This design was run with a modified .lib file in place of the original IHP SG13G2 PDK's. Gate delays, capacitances and power were changed (see the excerpt below), so these are not the results of the original IHP SG13G2. The PDK's .lef, .gds and wire RC files are unchanged.

`src/rtl/pll_rst_seq_pkg.sv`:
```
// Shared state codes and constants for the PLL reset sequencer.
package pll_rst_seq_pkg;

  typedef enum logic [1:0] {
    ST_WAIT_LOCK = 2'b00,
    ST_HOLD      = 2'b01,
    ST_RUN       = 2'b10
  } rst_state_e;

  localparam logic [7:0] LOCK_CNT_MAX = 8'hFF;

endpackage

```
`src/rtl/pll_rst_seq_if.sv`:
```
// Board-side signals of the reset sequencer: PLL lock and button in, core reset and debug out.
interface pll_rst_seq_if;
  logic       pll_locked;
  logic       btn_rst_n;
  logic       cpu_rst_n;
  logic [1:0] rst_state;
  logic [7:0] lock_loss_cnt;

  modport master (
    output pll_locked, btn_rst_n,
    input  cpu_rst_n, rst_state, lock_loss_cnt
  );

  modport slave (
    input  pll_locked, btn_rst_n,
    output cpu_rst_n, rst_state, lock_loss_cnt
  );
endinterface

```
`src/rtl/pll_rst_seq_sync_2ff.sv`:
```
// 1-bit two-flop synchronizer; both flops reset to 0.
module sync_2ff (
  input  logic clk,
  input  logic rst_n,
  input  logic d,
  output logic q
);
  logic meta;

  always_ff @(posedge clk or negedge rst_n) begin
    if (!rst_n) begin
      meta <= 1'b0;
      q    <= 1'b0;
    end else begin
      meta <= d;
      q    <= meta;
    end
  end
endmodule

```
`src/rtl/pll_rst_seq.sv`:
```
// Reset sequencer: releases cpu_rst_n after PLL lock and button release are stable for HOLD_CYCLES.
// Optional button debounce is enabled by defining RST_DEBOUNCE_EN.
module pll_rst_seq
  import pll_rst_seq_pkg::*;
#(
  parameter int unsigned HOLD_CYCLES     = 16,
  parameter int unsigned CNT_W           = 8,
  parameter int unsigned DEBOUNCE_CYCLES = 1024
) (
  input logic          clk,
  input logic          rst_n,
  pll_rst_seq_if.slave bus
);

  localparam logic [CNT_W-1:0] HOLD_LAST = CNT_W'(HOLD_CYCLES - 1);

  if (HOLD_CYCLES < 1 || HOLD_CYCLES > (2**CNT_W) - 1 || DEBOUNCE_CYCLES < 1) begin : g_param_chk
    $error("pll_rst_seq: illegal parameter value");
  end

  logic lock_s;
  logic btn_s;
  logic btn_ok;

  sync_2ff u_sync_lock (.clk(clk), .rst_n(rst_n), .d(bus.pll_locked), .q(lock_s));
  sync_2ff u_sync_btn  (.clk(clk), .rst_n(rst_n), .d(bus.btn_rst_n),  .q(btn_s));

`ifdef RST_DEBOUNCE_EN
  localparam int unsigned DB_W = $clog2(DEBOUNCE_CYCLES + 1);

  logic [DB_W-1:0] db_cnt;

  // btn_ok flips on the edge after btn_s has disagreed with it for DEBOUNCE_CYCLES edges
  always_ff @(posedge clk or negedge rst_n) begin
    if (!rst_n) begin
      btn_ok <= 1'b0;
      db_cnt <= '0;
    end else if (btn_s == btn_ok) begin
      db_cnt <= '0;
    end else if (db_cnt == DB_W'(DEBOUNCE_CYCLES)) begin
      btn_ok <= btn_s;
      db_cnt <= '0;
    end else begin
      db_cnt <= db_cnt + 1'b1;
    end
  end
`else
  assign btn_ok = btn_s;
`endif

  rst_state_e       state, state_nxt;
  logic [CNT_W-1:0] cnt, cnt_nxt;
  logic [7:0]       loss, loss_nxt;
  logic             cpu_rst_q;

  always_ff @(posedge clk or negedge rst_n) begin
    if (!rst_n) begin
      state     <= ST_WAIT_LOCK;
      cnt       <= '0;
      loss      <= '0;
      cpu_rst_q <= 1'b0;
    end else begin
      state     <= state_nxt;
      cnt       <= cnt_nxt;
      loss      <= loss_nxt;
      cpu_rst_q <= (state_nxt == ST_RUN);
    end
  end

  always_comb begin
    state_nxt = ST_WAIT_LOCK;
    cnt_nxt   = '0;
    loss_nxt  = loss;
    case (state)
      ST_WAIT_LOCK: begin
        if (lock_s && btn_ok) state_nxt = ST_HOLD;
      end
      ST_HOLD: begin
        // abort outranks completion, so a glitch on the last hold cycle still restarts
        if (lock_s && btn_ok) begin
          if (cnt == HOLD_LAST) begin
            state_nxt = ST_RUN;
          end else begin
            state_nxt = ST_HOLD;
            cnt_nxt   = cnt + 1'b1;
          end
        end
      end
      ST_RUN: begin
        if (!lock_s) begin
          if (loss != LOCK_CNT_MAX) loss_nxt = loss + 8'd1;
        end else if (btn_ok) begin
          state_nxt = ST_RUN;
        end
      end
      default: state_nxt = ST_WAIT_LOCK;
    endcase
  end

  assign bus.cpu_rst_n     = cpu_rst_q;
  assign bus.rst_state     = state;
  assign bus.lock_loss_cnt = loss;

endmodule

```
`src/flat_wrapper.sv`:
```
// flat-port wrapper written by rule: the top's interface ports become plain ports
module pll_rst_seq_flat import pll_rst_seq_pkg::*;
#(
  parameter int unsigned HOLD_CYCLES     = 16,
  parameter int unsigned CNT_W           = 8,
  parameter int unsigned DEBOUNCE_CYCLES = 1024
)
  (clk, rst_n, bus_pll_locked, bus_btn_rst_n, bus_cpu_rst_n, bus_rst_state, bus_lock_loss_cnt);
  pll_rst_seq_if bus_i ();
  input logic clk;
  input logic rst_n;
  input wire logic [$bits(bus_i.pll_locked)-1:0] bus_pll_locked;
  input wire logic [$bits(bus_i.btn_rst_n)-1:0] bus_btn_rst_n;
  output wire logic [$bits(bus_i.cpu_rst_n)-1:0] bus_cpu_rst_n;
  output wire logic [$bits(bus_i.rst_state)-1:0] bus_rst_state;
  output wire logic [$bits(bus_i.lock_loss_cnt)-1:0] bus_lock_loss_cnt;
  assign bus_i.pll_locked = bus_pll_locked;
  assign bus_i.btn_rst_n = bus_btn_rst_n;
  assign bus_cpu_rst_n = bus_i.cpu_rst_n;
  assign bus_rst_state = bus_i.rst_state;
  assign bus_lock_loss_cnt = bus_i.lock_loss_cnt;
  pll_rst_seq #(.HOLD_CYCLES(HOLD_CYCLES), .CNT_W(CNT_W), .DEBOUNCE_CYCLES(DEBOUNCE_CYCLES)) u_core (.clk(clk), .rst_n(rst_n), .bus(bus_i));
endmodule
```
`config.mk`:
```
export PLATFORM = ihp-sg13g2
export DESIGN_NAME = pll_rst_seq_flat
export DESIGN_NICKNAME = d
export VERILOG_FILES = /design/src/rtl/pll_rst_seq_pkg.sv /design/src/rtl/pll_rst_seq_if.sv /design/src/rtl/pll_rst_seq_sync_2ff.sv /design/src/rtl/pll_rst_seq.sv /design/src/flat_wrapper.sv
export SDC_FILE = /design/constraint.sdc
export NUM_CORES = 1
export LEC_CHECK = 0
export ABC_AREA = 0
export BUFFER_PORTS_ARGS = -buffer_cell sg13g2_buf_1
export CORE_MARGIN = 20
export CORE_UTILIZATION = 40
export DETAILED_ROUTE_END_ITERATION = 8
export GPL_TIMING_DRIVEN = 0
export LIB_FILES = /design/modified/sg13g2_stdcell_typ_1p20V_25C.lib
export PLACE_DENSITY = 0.65
export SLEW_MARGIN = 15
export SYNTH_ARGS = -nofsm -noshare
export SYNTH_HDL_FRONTEND = slang
export SYNTH_SLANG_ARGS = --single-unit
```
`constraint.sdc`:
```
create_clock -name clk -period 2.47 [get_ports clk]
set_clock_uncertainty 0.05 [all_clocks]
set_input_delay 0.741 -clock clk [delete_from_list [all_inputs] [get_ports clk]]
set_output_delay 0.741 -clock clk [all_outputs]
set_load 0.01 [all_outputs]
```
`ihp-sg13g2_excerpts/config.mk`:
```
# From ihp-sg13g2/config.mk (excerpt)
# The design's config.mk overrides what is set with ?=.
export DONT_USE_CELLS += \
sg13g2_lgcp_1 \
sg13g2_sighold \
sg13g2_slgcp_1 \
sg13g2_dfrbp_2
export IO_PLACER_V ?= Metal2
export IO_PLACER_H ?= Metal3
export MIN_ROUTING_LAYER    ?= Metal2
export MAX_ROUTING_LAYER    ?= Metal5
```
`ihp-sg13g2_excerpts/tech.lef`:
```
# From ihp-sg13g2/lef/sg13g2_tech.lef (excerpt)
LAYER Metal1
  TYPE ROUTING ;
  DIRECTION HORIZONTAL ;
  PITCH 0.42 ;
  WIDTH 0.16 ;
END Metal1
LAYER Metal2
  TYPE ROUTING ;
  DIRECTION VERTICAL ;
  PITCH 0.48 ;
  WIDTH 0.20 ;
END Metal2
LAYER Metal3
  TYPE ROUTING ;
  DIRECTION HORIZONTAL ;
  PITCH 0.42 ;
  WIDTH 0.20 ;
END Metal3
LAYER Metal4
  TYPE ROUTING ;
  DIRECTION VERTICAL ;
  PITCH 0.48 ;
  WIDTH 0.20 ;
END Metal4
LAYER Metal5
  TYPE ROUTING ;
  DIRECTION HORIZONTAL ;
  PITCH 0.42 ;
  WIDTH 0.20 ;
END Metal5
# From ihp-sg13g2/lef/sg13g2_stdcell.lef (excerpt)
SITE CoreSite
  CLASS CORE ;
  SIZE 0.48 BY 3.78 ;
END CoreSite
```
`ihp-sg13g2_excerpts/setRC.tcl`:
```
# From ihp-sg13g2/setRC.tcl (excerpt)
# Resistance in kohm and capacitance in pF, per um of wire. Final timing uses extracted values instead.
set_layer_rc -layer Metal2 -resistance 2.53519E-03 -capacitance 1.69121E-04
set_layer_rc -layer Metal3 -resistance 1.54329E-03 -capacitance 1.82832E-04
set_layer_rc -layer Metal4 -resistance 6.31424E-04 -capacitance 1.66454E-04
set_layer_rc -layer Metal5 -resistance 6.84051E-04 -capacitance 8.57431E-05
set_wire_rc -signal -resistance 2.07259E-03 -capacitance 1.73072E-04
set_wire_rc -clock -resistance 2.48603E-03 -capacitance 1.44812E-04
```
`ihp-sg13g2_excerpts/modified/cells.lib`:
```
/* modified .lib (not the original values) */
/* Excerpt of the modified library that the flow read. It holds, for a selection of cell families,
   the type with the most instances after synthesis. Some cells of the worst setup path after
   synthesis are included. Some of that path's arcs have their delay table, with only the index
   points near the path's slews and loads. Where several tables fit an arc's edges, the slowest sets
   its delay; tables that set no delay on this path are left out. The other tables are samples, cut
   to their first index points. Other cells, attributes and tables are omitted. */
/* /design/modified/sg13g2_stdcell_typ_1p20V_25C.lib (modified) */
library (sg13g2_stdcell_typ_1p20V_25C) {
  delay_model : table_lookup;
  capacitive_load_unit (1,pf);
  leakage_power_unit : "1pW";
  time_unit : "1ns";
  voltage_unit : "1V";
  nom_voltage : 1.2;
  power_lut_template (POWER_7x7ds1) {
    variable_1 : input_transition_time;
    variable_2 : total_output_net_capacitance;
  }
  lu_table_template (TIMING_DELAY_7x7ds1) {
    variable_1 : input_net_transition;
    variable_2 : total_output_net_capacitance;
  }
  power_lut_template (passive_POWER_7x1ds1) {
    variable_1 : input_transition_time;
  }
  cell (sg13g2_a21oi_1) {
    area : 9.072;
    cell_leakage_power : 128.214;
    pin (Y) {
      direction : "output";
      function : "!((A1*A2)+B1)";
      max_capacitance : 0.3;
      timing () {
        related_pin : "A1";
        timing_sense : negative_unate;
        timing_type : combinational;
        cell_rise (TIMING_DELAY_7x7ds1) {
          index_1 ("0.0186, 0.0966, 0.174");
          index_2 ("0.001, 0.0234, 0.039");
          values ( \
            "0.0633288, 0.241249, 0.362794", \
            "0.0980745, 0.285069, 0.407186", \
            "0.117094, 0.32191, 0.445581" \
          );
        }
      }
    }
    pin (A1) {
      direction : "input";
      capacitance : 0.00421949;
      rise_capacitance : 0.00418029;
      fall_capacitance : 0.00425869;
    }
    pin (A2) {
      direction : "input";
      capacitance : 0.00426929;
      rise_capacitance : 0.00433415;
      fall_capacitance : 0.00420442;
    }
    pin (B1) {
      direction : "input";
      capacitance : 0.00402961;
      rise_capacitance : 0.00412832;
      fall_capacitance : 0.00393091;
    }
  }
  cell (sg13g2_and4_1) {
    area : 14.5152;
    cell_leakage_power : 168.619;
    pin (X) {
      direction : "output";
      function : "(A*B*C*D)";
      max_capacitance : 0.3;
      timing () {
        related_pin : "D";
        timing_sense : positive_unate;
        timing_type : combinational;
        cell_rise (TIMING_DELAY_7x7ds1) {
          index_1 ("0.0186, 0.0966");
          index_2 ("0.001, 0.0234, 0.039");
          values ( \
            "0.234644, 0.373825, 0.450311", \
            "0.2816, 0.421425, 0.497697" \
          );
        }
      }
    }
    pin (A) {
      direction : "input";
      capacitance : 0.00327028;
      rise_capacitance : 0.00325183;
      fall_capacitance : 0.00328873;
    }
    pin (B) {
      direction : "input";
      capacitance : 0.00344419;
      rise_capacitance : 0.00349176;
      fall_capacitance : 0.00339661;
    }
    pin (C) {
      direction : "input";
      capacitance : 0.00343784;
      rise_capacitance : 0.00349826;
      fall_capacitance : 0.00337743;
    }
    pin (D) {
      direction : "input";
      capacitance : 0.00344883;
      rise_capacitance : 0.00352227;
      fall_capacitance : 0.00337537;
    }
  }
  cell (sg13g2_buf_4) {
    area : 14.5152;
    cell_leakage_power : 333.98;
    pin (X) {
      direction : "output";
      function : "A";
      max_capacitance : 1.2;
      timing () {
        related_pin : "A";
        timing_sense : positive_unate;
        timing_type : combinational;
        cell_rise (TIMING_DELAY_7x7ds1) {
          index_1 ("0.0186, 0.0966");
          index_2 ("0.001, 0.0936, 0.156");
          values ( \
            "0.12401, 0.256326, 0.333365", \
            "0.196983, 0.331369, 0.408007" \
          );
        }
      }
    }
    pin (A) {
      direction : "input";
      capacitance : 0.0039613;
      rise_capacitance : 0.00412934;
      fall_capacitance : 0.00379327;
    }
  }
  cell (sg13g2_dfrbpq_1) {
    area : 48.9888;
    cell_leakage_power : 592.199;
    pin (Q) {
      direction : "output";
      function : "IQ";
      max_capacitance : 0.3;
      timing () {
        related_pin : "CLK";
        timing_sense : non_unate;
        timing_type : rising_edge;
        cell_rise (TIMING_DELAY_7x7ds1) {
          index_1 ("0.0186, 0.0966");
          index_2 ("0.001, 0.0234");
          values ( \
            "0.148496, 0.210478", \
            "0.184189, 0.246717" \
          );
        }
      }
    }
    pin (CLK) {
      direction : "input";
      capacitance : 0.0034898;
      rise_capacitance : 0.00374138;
      fall_capacitance : 0.00319628;
      internal_power () {
        rise_power (passive_POWER_7x1ds1) {
          index_1 ("0.0186, 0.0966, 0.174");
          values ( \
            "0.0152446, 0.0147115, 0.0147479" \
          );
        }
      }
    }
    pin (D) {
      direction : "input";
      capacitance : 0.00178872;
      rise_capacitance : 0.00177601;
      fall_capacitance : 0.00180145;
    }
    pin (RESET_B) {
      direction : "input";
      capacitance : 0.00640919;
      rise_capacitance : 0.0064217;
      fall_capacitance : 0.00639876;
    }
    ff (IQ,IQN) {
      clear : "RESET_B'";
      clocked_on : "CLK";
      next_state : "D";
    }
  }
  cell (sg13g2_inv_1) {
    area : 5.4432;
    cell_leakage_power : 49.1425;
    pin (Y) {
      direction : "output";
      function : "!(A)";
      max_capacitance : 0.3;
      timing () {
        related_pin : "A";
        timing_sense : negative_unate;
        timing_type : combinational;
        cell_rise (TIMING_DELAY_7x7ds1) {
          index_1 ("0.0186, 0.0966, 0.174");
          index_2 ("0.001, 0.0234");
          values ( \
            "0.0199478, 0.08235", \
            "0.0386384, 0.123558", \
            "0.0479755, 0.156199" \
          );
        }
      }
    }
    pin (A) {
      direction : "input";
      capacitance : 0.00329757;
      rise_capacitance : 0.00335708;
      fall_capacitance : 0.00323807;
    }
  }
  cell (sg13g2_mux2_2) {
    area : 19.9584;
    cell_leakage_power : 204.133;
    pin (X) {
      direction : "output";
      function : "(!S*A0)+(S*A1)";
      max_capacitance : 0.6;
      timing () {
        related_pin : "A0";
        timing_sense : positive_unate;
        timing_type : combinational;
        cell_rise (TIMING_DELAY_7x7ds1) {
          index_1 ("0.0186, 0.0966");
          index_2 ("0.001, 0.0468");
          values ( \
            "0.117015, 0.218091", \
            "0.165996, 0.267653" \
          );
        }
      }
    }
    pin (A0) {
      direction : "input";
      capacitance : 0.00396407;
      rise_capacitance : 0.00402052;
      fall_capacitance : 0.00390762;
    }
    pin (A1) {
      direction : "input";
      capacitance : 0.00411164;
      rise_capacitance : 0.00416828;
      fall_capacitance : 0.00405499;
    }
    pin (S) {
      direction : "input";
      capacitance : 0.00721032;
      rise_capacitance : 0.0072767;
      fall_capacitance : 0.00714392;
    }
  }
  cell (sg13g2_nand2_1) {
    area : 7.2576;
    cell_leakage_power : 73.9335;
    pin (Y) {
      direction : "output";
      function : "!(A*B)";
      max_capacitance : 0.3;
    }
    pin (A) {
      direction : "input";
      capacitance : 0.00372285;
      rise_capacitance : 0.00377666;
      fall_capacitance : 0.00366904;
    }
    pin (B) {
      direction : "input";
      capacitance : 0.00384177;
      rise_capacitance : 0.00399388;
      fall_capacitance : 0.00368966;
    }
  }
  cell (sg13g2_nand4_1) {
    area : 10.8864;
    pin (Y) {
      direction : "output";
      function : "!(A*B*C*D)";
      max_capacitance : 0.3;
      timing () {
        related_pin : "D";
        timing_sense : negative_unate;
        timing_type : combinational;
        cell_fall (TIMING_DELAY_7x7ds1) {
          index_1 ("0.0186, 0.0966");
          index_2 ("0.001, 0.0234");
          values ( \
            "0.0871041, 0.273935", \
            "0.114234, 0.304484" \
          );
        }
      }
    }
    pin (A) {
      direction : "input";
      capacitance : 0.00370363;
      rise_capacitance : 0.00374419;
      fall_capacitance : 0.00366306;
    }
    pin (B) {
      direction : "input";
      capacitance : 0.00388334;
      rise_capacitance : 0.004008;
      fall_capacitance : 0.00375866;
    }
    pin (C) {
      direction : "input";
      capacitance : 0.0039075;
      rise_capacitance : 0.00404856;
      fall_capacitance : 0.00376644;
    }
    pin (D) {
      direction : "input";
      capacitance : 0.00386915;
      rise_capacitance : 0.00402644;
      fall_capacitance : 0.00371187;
    }
  }
  cell (sg13g2_nor2_1) {
    area : 7.2576;
    cell_leakage_power : 58.8757;
    pin (Y) {
      direction : "output";
      function : "!(A+B)";
      max_capacitance : 0.3;
      timing () {
        related_pin : "B";
        timing_sense : negative_unate;
        timing_type : combinational;
        cell_rise (TIMING_DELAY_7x7ds1) {
          index_1 ("0.0186, 0.0966, 0.174");
          index_2 ("0.001, 0.0234");
          values ( \
            "0.0414691, 0.196424", \
            "0.0682324, 0.23773", \
            "0.0826888, 0.276645" \
          );
        }
      }
      internal_power () {
        related_pin : "B";
        rise_power (POWER_7x7ds1) {
          index_1 ("0.0186, 0.0966, 0.174");
          index_2 ("0.001, 0.0234, 0.039");
          values ( \
            "0.00315613, 0.00374646, 0.00375", \
            "0.00303827, 0.00338857, 0.00343876", \
            "0.00325599, 0.00335732, 0.00338422" \
          );
        }
      }
    }
    pin (A) {
      direction : "input";
      capacitance : 0.00395288;
      rise_capacitance : 0.00391583;
      fall_capacitance : 0.00398993;
    }
    pin (B) {
      direction : "input";
      capacitance : 0.00379478;
      rise_capacitance : 0.0038906;
      fall_capacitance : 0.00369894;
    }
  }
  cell (sg13g2_or2_1) {
    area : 9.072;
    cell_leakage_power : 143.619;
    pin (X) {
      direction : "output";
      function : "(A+B)";
      max_capacitance : 0.3;
      timing () {
        related_pin : "A";
        timing_sense : positive_unate;
        timing_type : combinational;
        cell_rise (TIMING_DELAY_7x7ds1) {
          index_1 ("0.0186, 0.0966");
          index_2 ("0.001, 0.0234");
          values ( \
            "0.0670764, 0.145586", \
            "0.111301, 0.190433" \
          );
        }
      }
    }
    pin (A) {
      direction : "input";
      capacitance : 0.00320937;
      rise_capacitance : 0.00319709;
      fall_capacitance : 0.00322165;
    }
    pin (B) {
      direction : "input";
      capacitance : 0.00298626;
      rise_capacitance : 0.00305365;
      fall_capacitance : 0.00291885;
    }
  }
  cell (sg13g2_xor2_1) {
    area : 14.5152;
    cell_leakage_power : 171.88;
    pin (X) {
      direction : "output";
      function : "(A^B)";
      max_capacitance : 0.3;
      timing () {
        related_pin : "B";
        timing_sense : positive_unate;
        timing_type : combinational;
        when : "!A";
        cell_fall (TIMING_DELAY_7x7ds1) {
          index_1 ("0.0966, 0.174, 0.3294");
          index_2 ("0.001, 0.0234, 0.039");
          values ( \
            "0.153684, 0.239112, 0.287736", \
            "0.182803, 0.27038, 0.319587", \
            "0.224087, 0.315938, 0.365238" \
          );
        }
      }
      internal_power () {
        related_pin : "B";
        rise_power (POWER_7x7ds1) {
          index_1 ("0.0186, 0.0966, 0.174");
          index_2 ("0.001, 0.0234");
          values ( \
            "0.00779263, 0.00733346", \
            "0.00702842, 0.00696754", \
            "0.00685773, 0.00688095" \
          );
        }
      }
    }
    pin (A) {
      direction : "input";
      capacitance : 0.00654961;
      rise_capacitance : 0.00662756;
      fall_capacitance : 0.00647164;
    }
    pin (B) {
      direction : "input";
      capacitance : 0.0058546;
      rise_capacitance : 0.00594712;
      fall_capacitance : 0.00576207;
    }
  }
}
```
# results with the modified .lib
# == Word level (Yosys, flattened, before mapping) ==
# Cells that the tools add are included.
# W data, S select, Z words.
# word_totals
reg_bits,23
latchBits,0
ram_bits,0
mem_bits_ro,0
inputBits,4
output_inout_bits,11
wordCells,28
mem_count,0
# op_classes
addsub,2
mul,0
div_mod_pow,0
order_cmp,0
n_eq_ne,5
shifts,0
n_mux,9
n_bitwise,1
reduce_logical,3
# ops
operator,count
$mux W8,3
$add A8 B1 Y8 const B,2
$eq A8 B4 Y1 const B,1
$mux W2,4
$ne A8 B8 Y1 const B,1
$pmux W2 S3,1
$eq A2 B2 Y1 const B,2
$reduce_and A3 Y1,1
$eq A2 B1 Y1 const B,1
$logic_not A2 Y1,1
$logic_and A1 B1 Y1,1
$mux W1,1
$not A1 Y1,1

# == Depth between registers and ports, before layout ==
# depth
word_depth,5
mapped_depth,5
mapped_depth_nobuf,4

# == Hierarchy ==
# A second synthesis with hierarchy kept.
# unflattened
hier_cells,83
hier_area_um2,1696.5
# by_module_without_submodules
mod,instances,cells_per_inst,area_per_inst_um2,seq_area_each_um2
pll_rst_seq,1,79,1500.5,881.8
sync_2ff,2,2,98.0,98.0

# == Worst setup path after synthesis ==
# OpenSTA, ideal clock, no wires.
# synth_timing
path_kind,flip-flop to flip-flop
from,register u_core.cnt[0]
to,register u_core.cnt[7]
setup_time_ps,124
arrival_ps,1095
required_ps,2296
slack_ps,1201
stages_incl_launch_ff,6
n_path_buf,1
synth_period_minus_slack_ps,1269
cell_sequence,dfrbpq_1 > and4_1 > buf_4 > nand4_1 > xor2_1 > nor2_1
# synth_via
elab_chain_len,4
elab_cells_between_ends,5
classes_between,add/sub: 1; eq/ne: 1; mux: 3
# synth_rtl
element,line_no,rtl
start: declaration,pll_rst_seq.sv:52,"logic [CNT_W-1:0] cnt, cnt_nxt;"
start signal: assignment,pll_rst_seq.sv:64,cnt <= cnt_nxt;
$add A8 B1 Y8 / $eq A8 B4 Y1 (equally long branches),"pll_rst_seq.sv:85, pll_rst_seq.sv:81",
$mux W8 (*),pll_rst_seq.sv:81,if (cnt == HOLD_LAST) begin
$mux W8 (*),pll_rst_seq.sv:80,if (lock_s && btn_ok) begin
$mux W8 (*),pll_rst_seq.sv:74,case (state)
net u_core.cnt_nxt[7],pll_rst_seq.sv:52,
# The timed path passes the listed nets; every way through them passes the cells marked *.
# A chain may end at the register's enable or synchronous reset.

# == Use of the excerpt's cells after synthesis ==
# synth_cells_by_type
lib_cell,count,total_area_um2
dfrbpq_1,22,1077.8
nor2_1,14,101.6
nand2_1,8,58.1
xor2_1,7,101.6
nand4_1,4,43.5
inv_1,4,21.8
a21oi_1,3,27.2
mux2_2,1,20.0
and4_1,1,14.5
buf_4,1,14.5
or2_1,1,9.1
types not in the excerpt (10),19,203.2
total,85,1692.8

# == Slew, load and delay along the worst setup path after synthesis ==
# OpenSTA, ideal clock, no wires.
# synth_launch
path_kind,flip-flop to flip-flop
launch_clock_arrival_ns,0.0000
# synth_path_arcs
lib_cell,pins,edge_in_out,input_slew_ns,fanout,output_load_pF,cell_delay_ns,t_out_ns
dfrbpq_1,CLK->Q,rise->rise,0.0000,5,0.0213,0.1959,0.1959
and4_1,D->X,rise->rise,0.0902,1,0.0041,0.2972,0.4932
buf_4,A->X,rise->rise,0.0730,6,0.0274,0.2130,0.7061
nand4_1,D->Y,rise->fall,0.0805,1,0.0058,0.1489,0.8551
xor2_1,B->X,fall->fall,0.1148,1,0.0037,0.1709,1.0259
nor2_1,B->Y,fall->rise,0.0812,1,0.0018,0.0687,1.0946
# synth_capture
arrival_ns,1.0946
required_ns,2.2961
slack_ns,1.2015

# results with the modified .lib
==> Implementation_results.wiki <==
{| class="wikitable"
! Metric !! Value
|-
| Highest Clock Rate || 568.0 MHz
|-
| Wire length of the first global-routing pass || 3.816 mm
|-
| Aggregate global routing overflow || 0
|-
| Kind of path behind the tightest hold check || reg -> reg
|-
| Count of hold buffers inserted by post-cts repair || 0
|-
| Number of I/O port buffers || 14
|-
| Register-to-Register Path Depth || 5
|-
| Clock tree buffer depth || 2
|-
| Clock insertion delay at the later pin of the skew report || 390 ps
|-
| Cell count of the worst hold path || 0
|-
| Vias in the first global route || 670
|-
| Gp weighted congestion || 0.4692
|-
| CP Max Fanout || 6
|-
| Total setup violations reported at the end of the flow || 0
|-
| Floorplan core area || 3919 µm²
|-
| Fin crit share || 71.27%
|-
| Clock edge transition at the registers on the reported setup and hold paths || 120 ps
|-
| Number of max-cap violations || 0
|-
| Share of the synthesized area in the top cell type || 63.67%
|-
| CTS tree || built
|-
| Drt total wl || 2.196 mm
|-
| IR drop worst, VDD || 0.005898 V
|-
| Type of the setup path with the least slack || reg -> out
|-
| Layout Utilization || 47.96%
|-
| Number of iterations in the first detailed-routing pass || 4
|-
| Metal2 Wirelength || 1.197 mm
|-
| Synth unique cells || 21
|-
| Clock Sink Count || 22
|-
| H-Tree Depth || 2
|-
| Most frequent standard cell in the layout excluding fill and tap cells || sg13g2_dfrbpq_1
|-
| R2r endpoint || u_core.cnt[7]
|-
| Metal4 wirelength from detailed routing || 24 µm
|-
| Post-detailed-route wirelength per cell || 19.96 µm
|-
| Static power due to leakage || 126.6 nW
|-
| Slack of the worst reg-to-reg path || 1070 ps
|-
| Cell type contributing the most total cell area after synthesis || sg13g2_dfrbpq_1
|-
| Cell area after placement || 1823 µm²
|-
| Number of top-level pins || 15
|-
| Worst hold start || u_core.u_sync_lock.meta
|-
| Post-layout min period || 1760 ps
|-
| Post CTS Setup Buffer Count || 0
|-
| Filler cell count || 235
|-
| Sequential cell area fraction in the yosys report || 63.67%
|-
| Arrival time at the worst endpoint || 970 ps
|-
| HPWL after detailed placement || 1.674 mm
|-
| Resized Gates After CTS || 0
|-
| Fin area || 1880 µm²
|-
| Net total in the final layout || 114
|-
| Status || finished clean
|-
| Warnings, synthesis || 1
|-
| Violation count after the first detailed-routing iteration || 24
|-
| Layout-stage area growth over the synthesis result || 11.04%
|-
| N_diodes || 0
|-
| Gate Count Post-Synth || 85
|-
| Net Count, Synth || 89
|-
| Number of CTS-inserted buffers || 5
|-
| Vias/cell || 5.682
|-
| Cell Area, Synth || 1693 µm²
|-
| Cell Rows || 16
|-
| Pins over their fanout limit || 0
|-
| Die Outline Area || 11,040 µm²
|-
| Headroom to the max-slew limit || 81.68%
|-
| Residual DRC || 0
|-
| Vertical extent of the die || 105.1 µm
|-
| Startpoint Class || flop
|-
| Root Driver || sg13g2_buf_2
|-
| Maximum number of pins on one net before global-route repair || 9
|-
| Commonest register cell after synthesis || sg13g2_dfrbpq_1
|-
| Number of hold-slack violations in the final timing report || 0
|-
| Worst reg2reg startpoint || u_core.cnt[0]
|-
| Post-synthesis area per instance || 19.92 µm²
|-
| Number of well taps || 0
|-
| Metal3 Wirelength || 975 µm
|-
| Chip width || 105.1 µm
|-
| Pin slew with the least headroom to its limit || 459.2 ps
|-
| All-layer global routing usage || 3.232%
|-
| Vias post-DR || 625
|-
| Leading post-synthesis cells by cell area || sg13g2_dfrbpq_1 64%, sg13g2_nor2_1 6.0%, sg13g2_xor2_1 6.0%
|-
| Top library cells by usage in the layout, fill and taps aside || 22 x sg13g2_dfrbpq_1, 19 x sg13g2_buf_1, 14 x sg13g2_nor2_1
|-
| Setup repair after global routing missed its margin || false
|-
| Total Power || 786.5 µW
|-
| Power per cell area || 418.4 nW/µm²
|-
| Share of final-layout standard cells stronger than drive strength 1 || 6.364%
|-
| Antenna violation net count after detailed routing || 0
|-
| Required time at the endpoint of the critical path || 1680 ps
|-
| Initial antenna violation count || 0
|-
| Hold path endpoint || u_core.u_sync_lock.q
|-
| Pins Over Slew Limit || 0
|-
| Type of element capturing the critical path || primary output
|-
| Initial Util || 43.19%
|-
| Flop and latch count out of synthesis || 22
|-
| Final total negative setup slack || 0 ps
|}
[per-stage QoR]
step,hold WS (ps),instances,worst slack (ps)
after global routing,157.1,110,545.0
after global placement,125.5,99,332.8
after floorplan,125.3,85,1201
after detailed placement,125.9,103,514.4
final,154.0,110,709.5
after CTS,155.1,110,660.1
[layout make-up]
type                            count  area (µm²)  share of cell area, %
Buffer                              2       21.77                  1.158
Sequential cell                    22        1078                  57.34
Timing Repair Buffer               18       130.6                  6.950
Multi-Input combinational cell     57       571.5                  30.41
Clock inverter                      2       10.89                 0.5792
Clock buffer                        5       45.36                  2.413
Inverter                            4       21.77                  1.158
[synthesized netlist by cell type, types with 2 or more instances]
master,n
sg13g2_nand2_1,8
sg13g2_dfrbpq_1,22
sg13g2_nand3_1,3
sg13g2_a21oi_1,3
sg13g2_nand4_1,4
sg13g2_xor2_1,7
sg13g2_nor4_1,2
sg13g2_xnor2_1,3
sg13g2_inv_1,4
sg13g2_nor2b_1,2
sg13g2_nor2_1,14
sg13g2_nor3_1,4
[kinds of logic after synthesis]
logic type      synth area share, %
flops                         63.67
simple gates                  20.58
xor+xnor                      8.574
compound gates                2.358
buf+inv                       2.572
mux                           2.251
[state kept, by name (all words and copies together) (netlist names)]
register,count
u_core.u_sync_btn.meta,1
u_core.bus.rst_state,1
u_core.u_sync_lock.meta,1
u_core.u_sync_lock.q,1
u_core.cnt,8
u_core.bus.lock_loss_cnt,8
u_core.bus.cpu_rst_n,1
u_core.u_sync_btn.q,1
[power by group]
part	total (mW)	internal (mW)	switching, mW
clock	0.120	0.0379	0.0824
combinational	0.0106	0.00287	0.00772
sequential	0.655	0.654	0.00187
total	0.786	0.694	0.0920
[how the worst max path moves through the flow]
stage          slack [ps]                 start          endpoint  cells after the start
6_report              710  u_core.bus.cpu_rst_n  bus_rst_state[1]                      2
5_1_grt               540  u_core.bus.cpu_rst_n  bus_rst_state[1]                      2
4_1_cts               660  u_core.bus.cpu_rst_n  bus_rst_state[1]                      2
3_5_place_dp          510                 rst_n     u_core.cnt[2]                      3
3_3_place_gp          330                 rst_n     u_core.cnt[6]                      1
2_1_floorplan        1200         u_core.cnt[0]     u_core.cnt[7]                      5
[metal layers]
layer	up-vias	global-route usage [%]	share of wire [%]
Metal2	271	8.420	55
Metal5	-	0	0
Metal4	0	0	1.1
Metal3	6	4.968	44
Metal1	348	-	-
[worst max-delay path: stages (launching register included)]
cell	delay [ps]
sg13g2_dfrbpq_1	260
sg13g2_buf_1	160
sg13g2_buf_1	170
(Power assumes the default switching activity.)
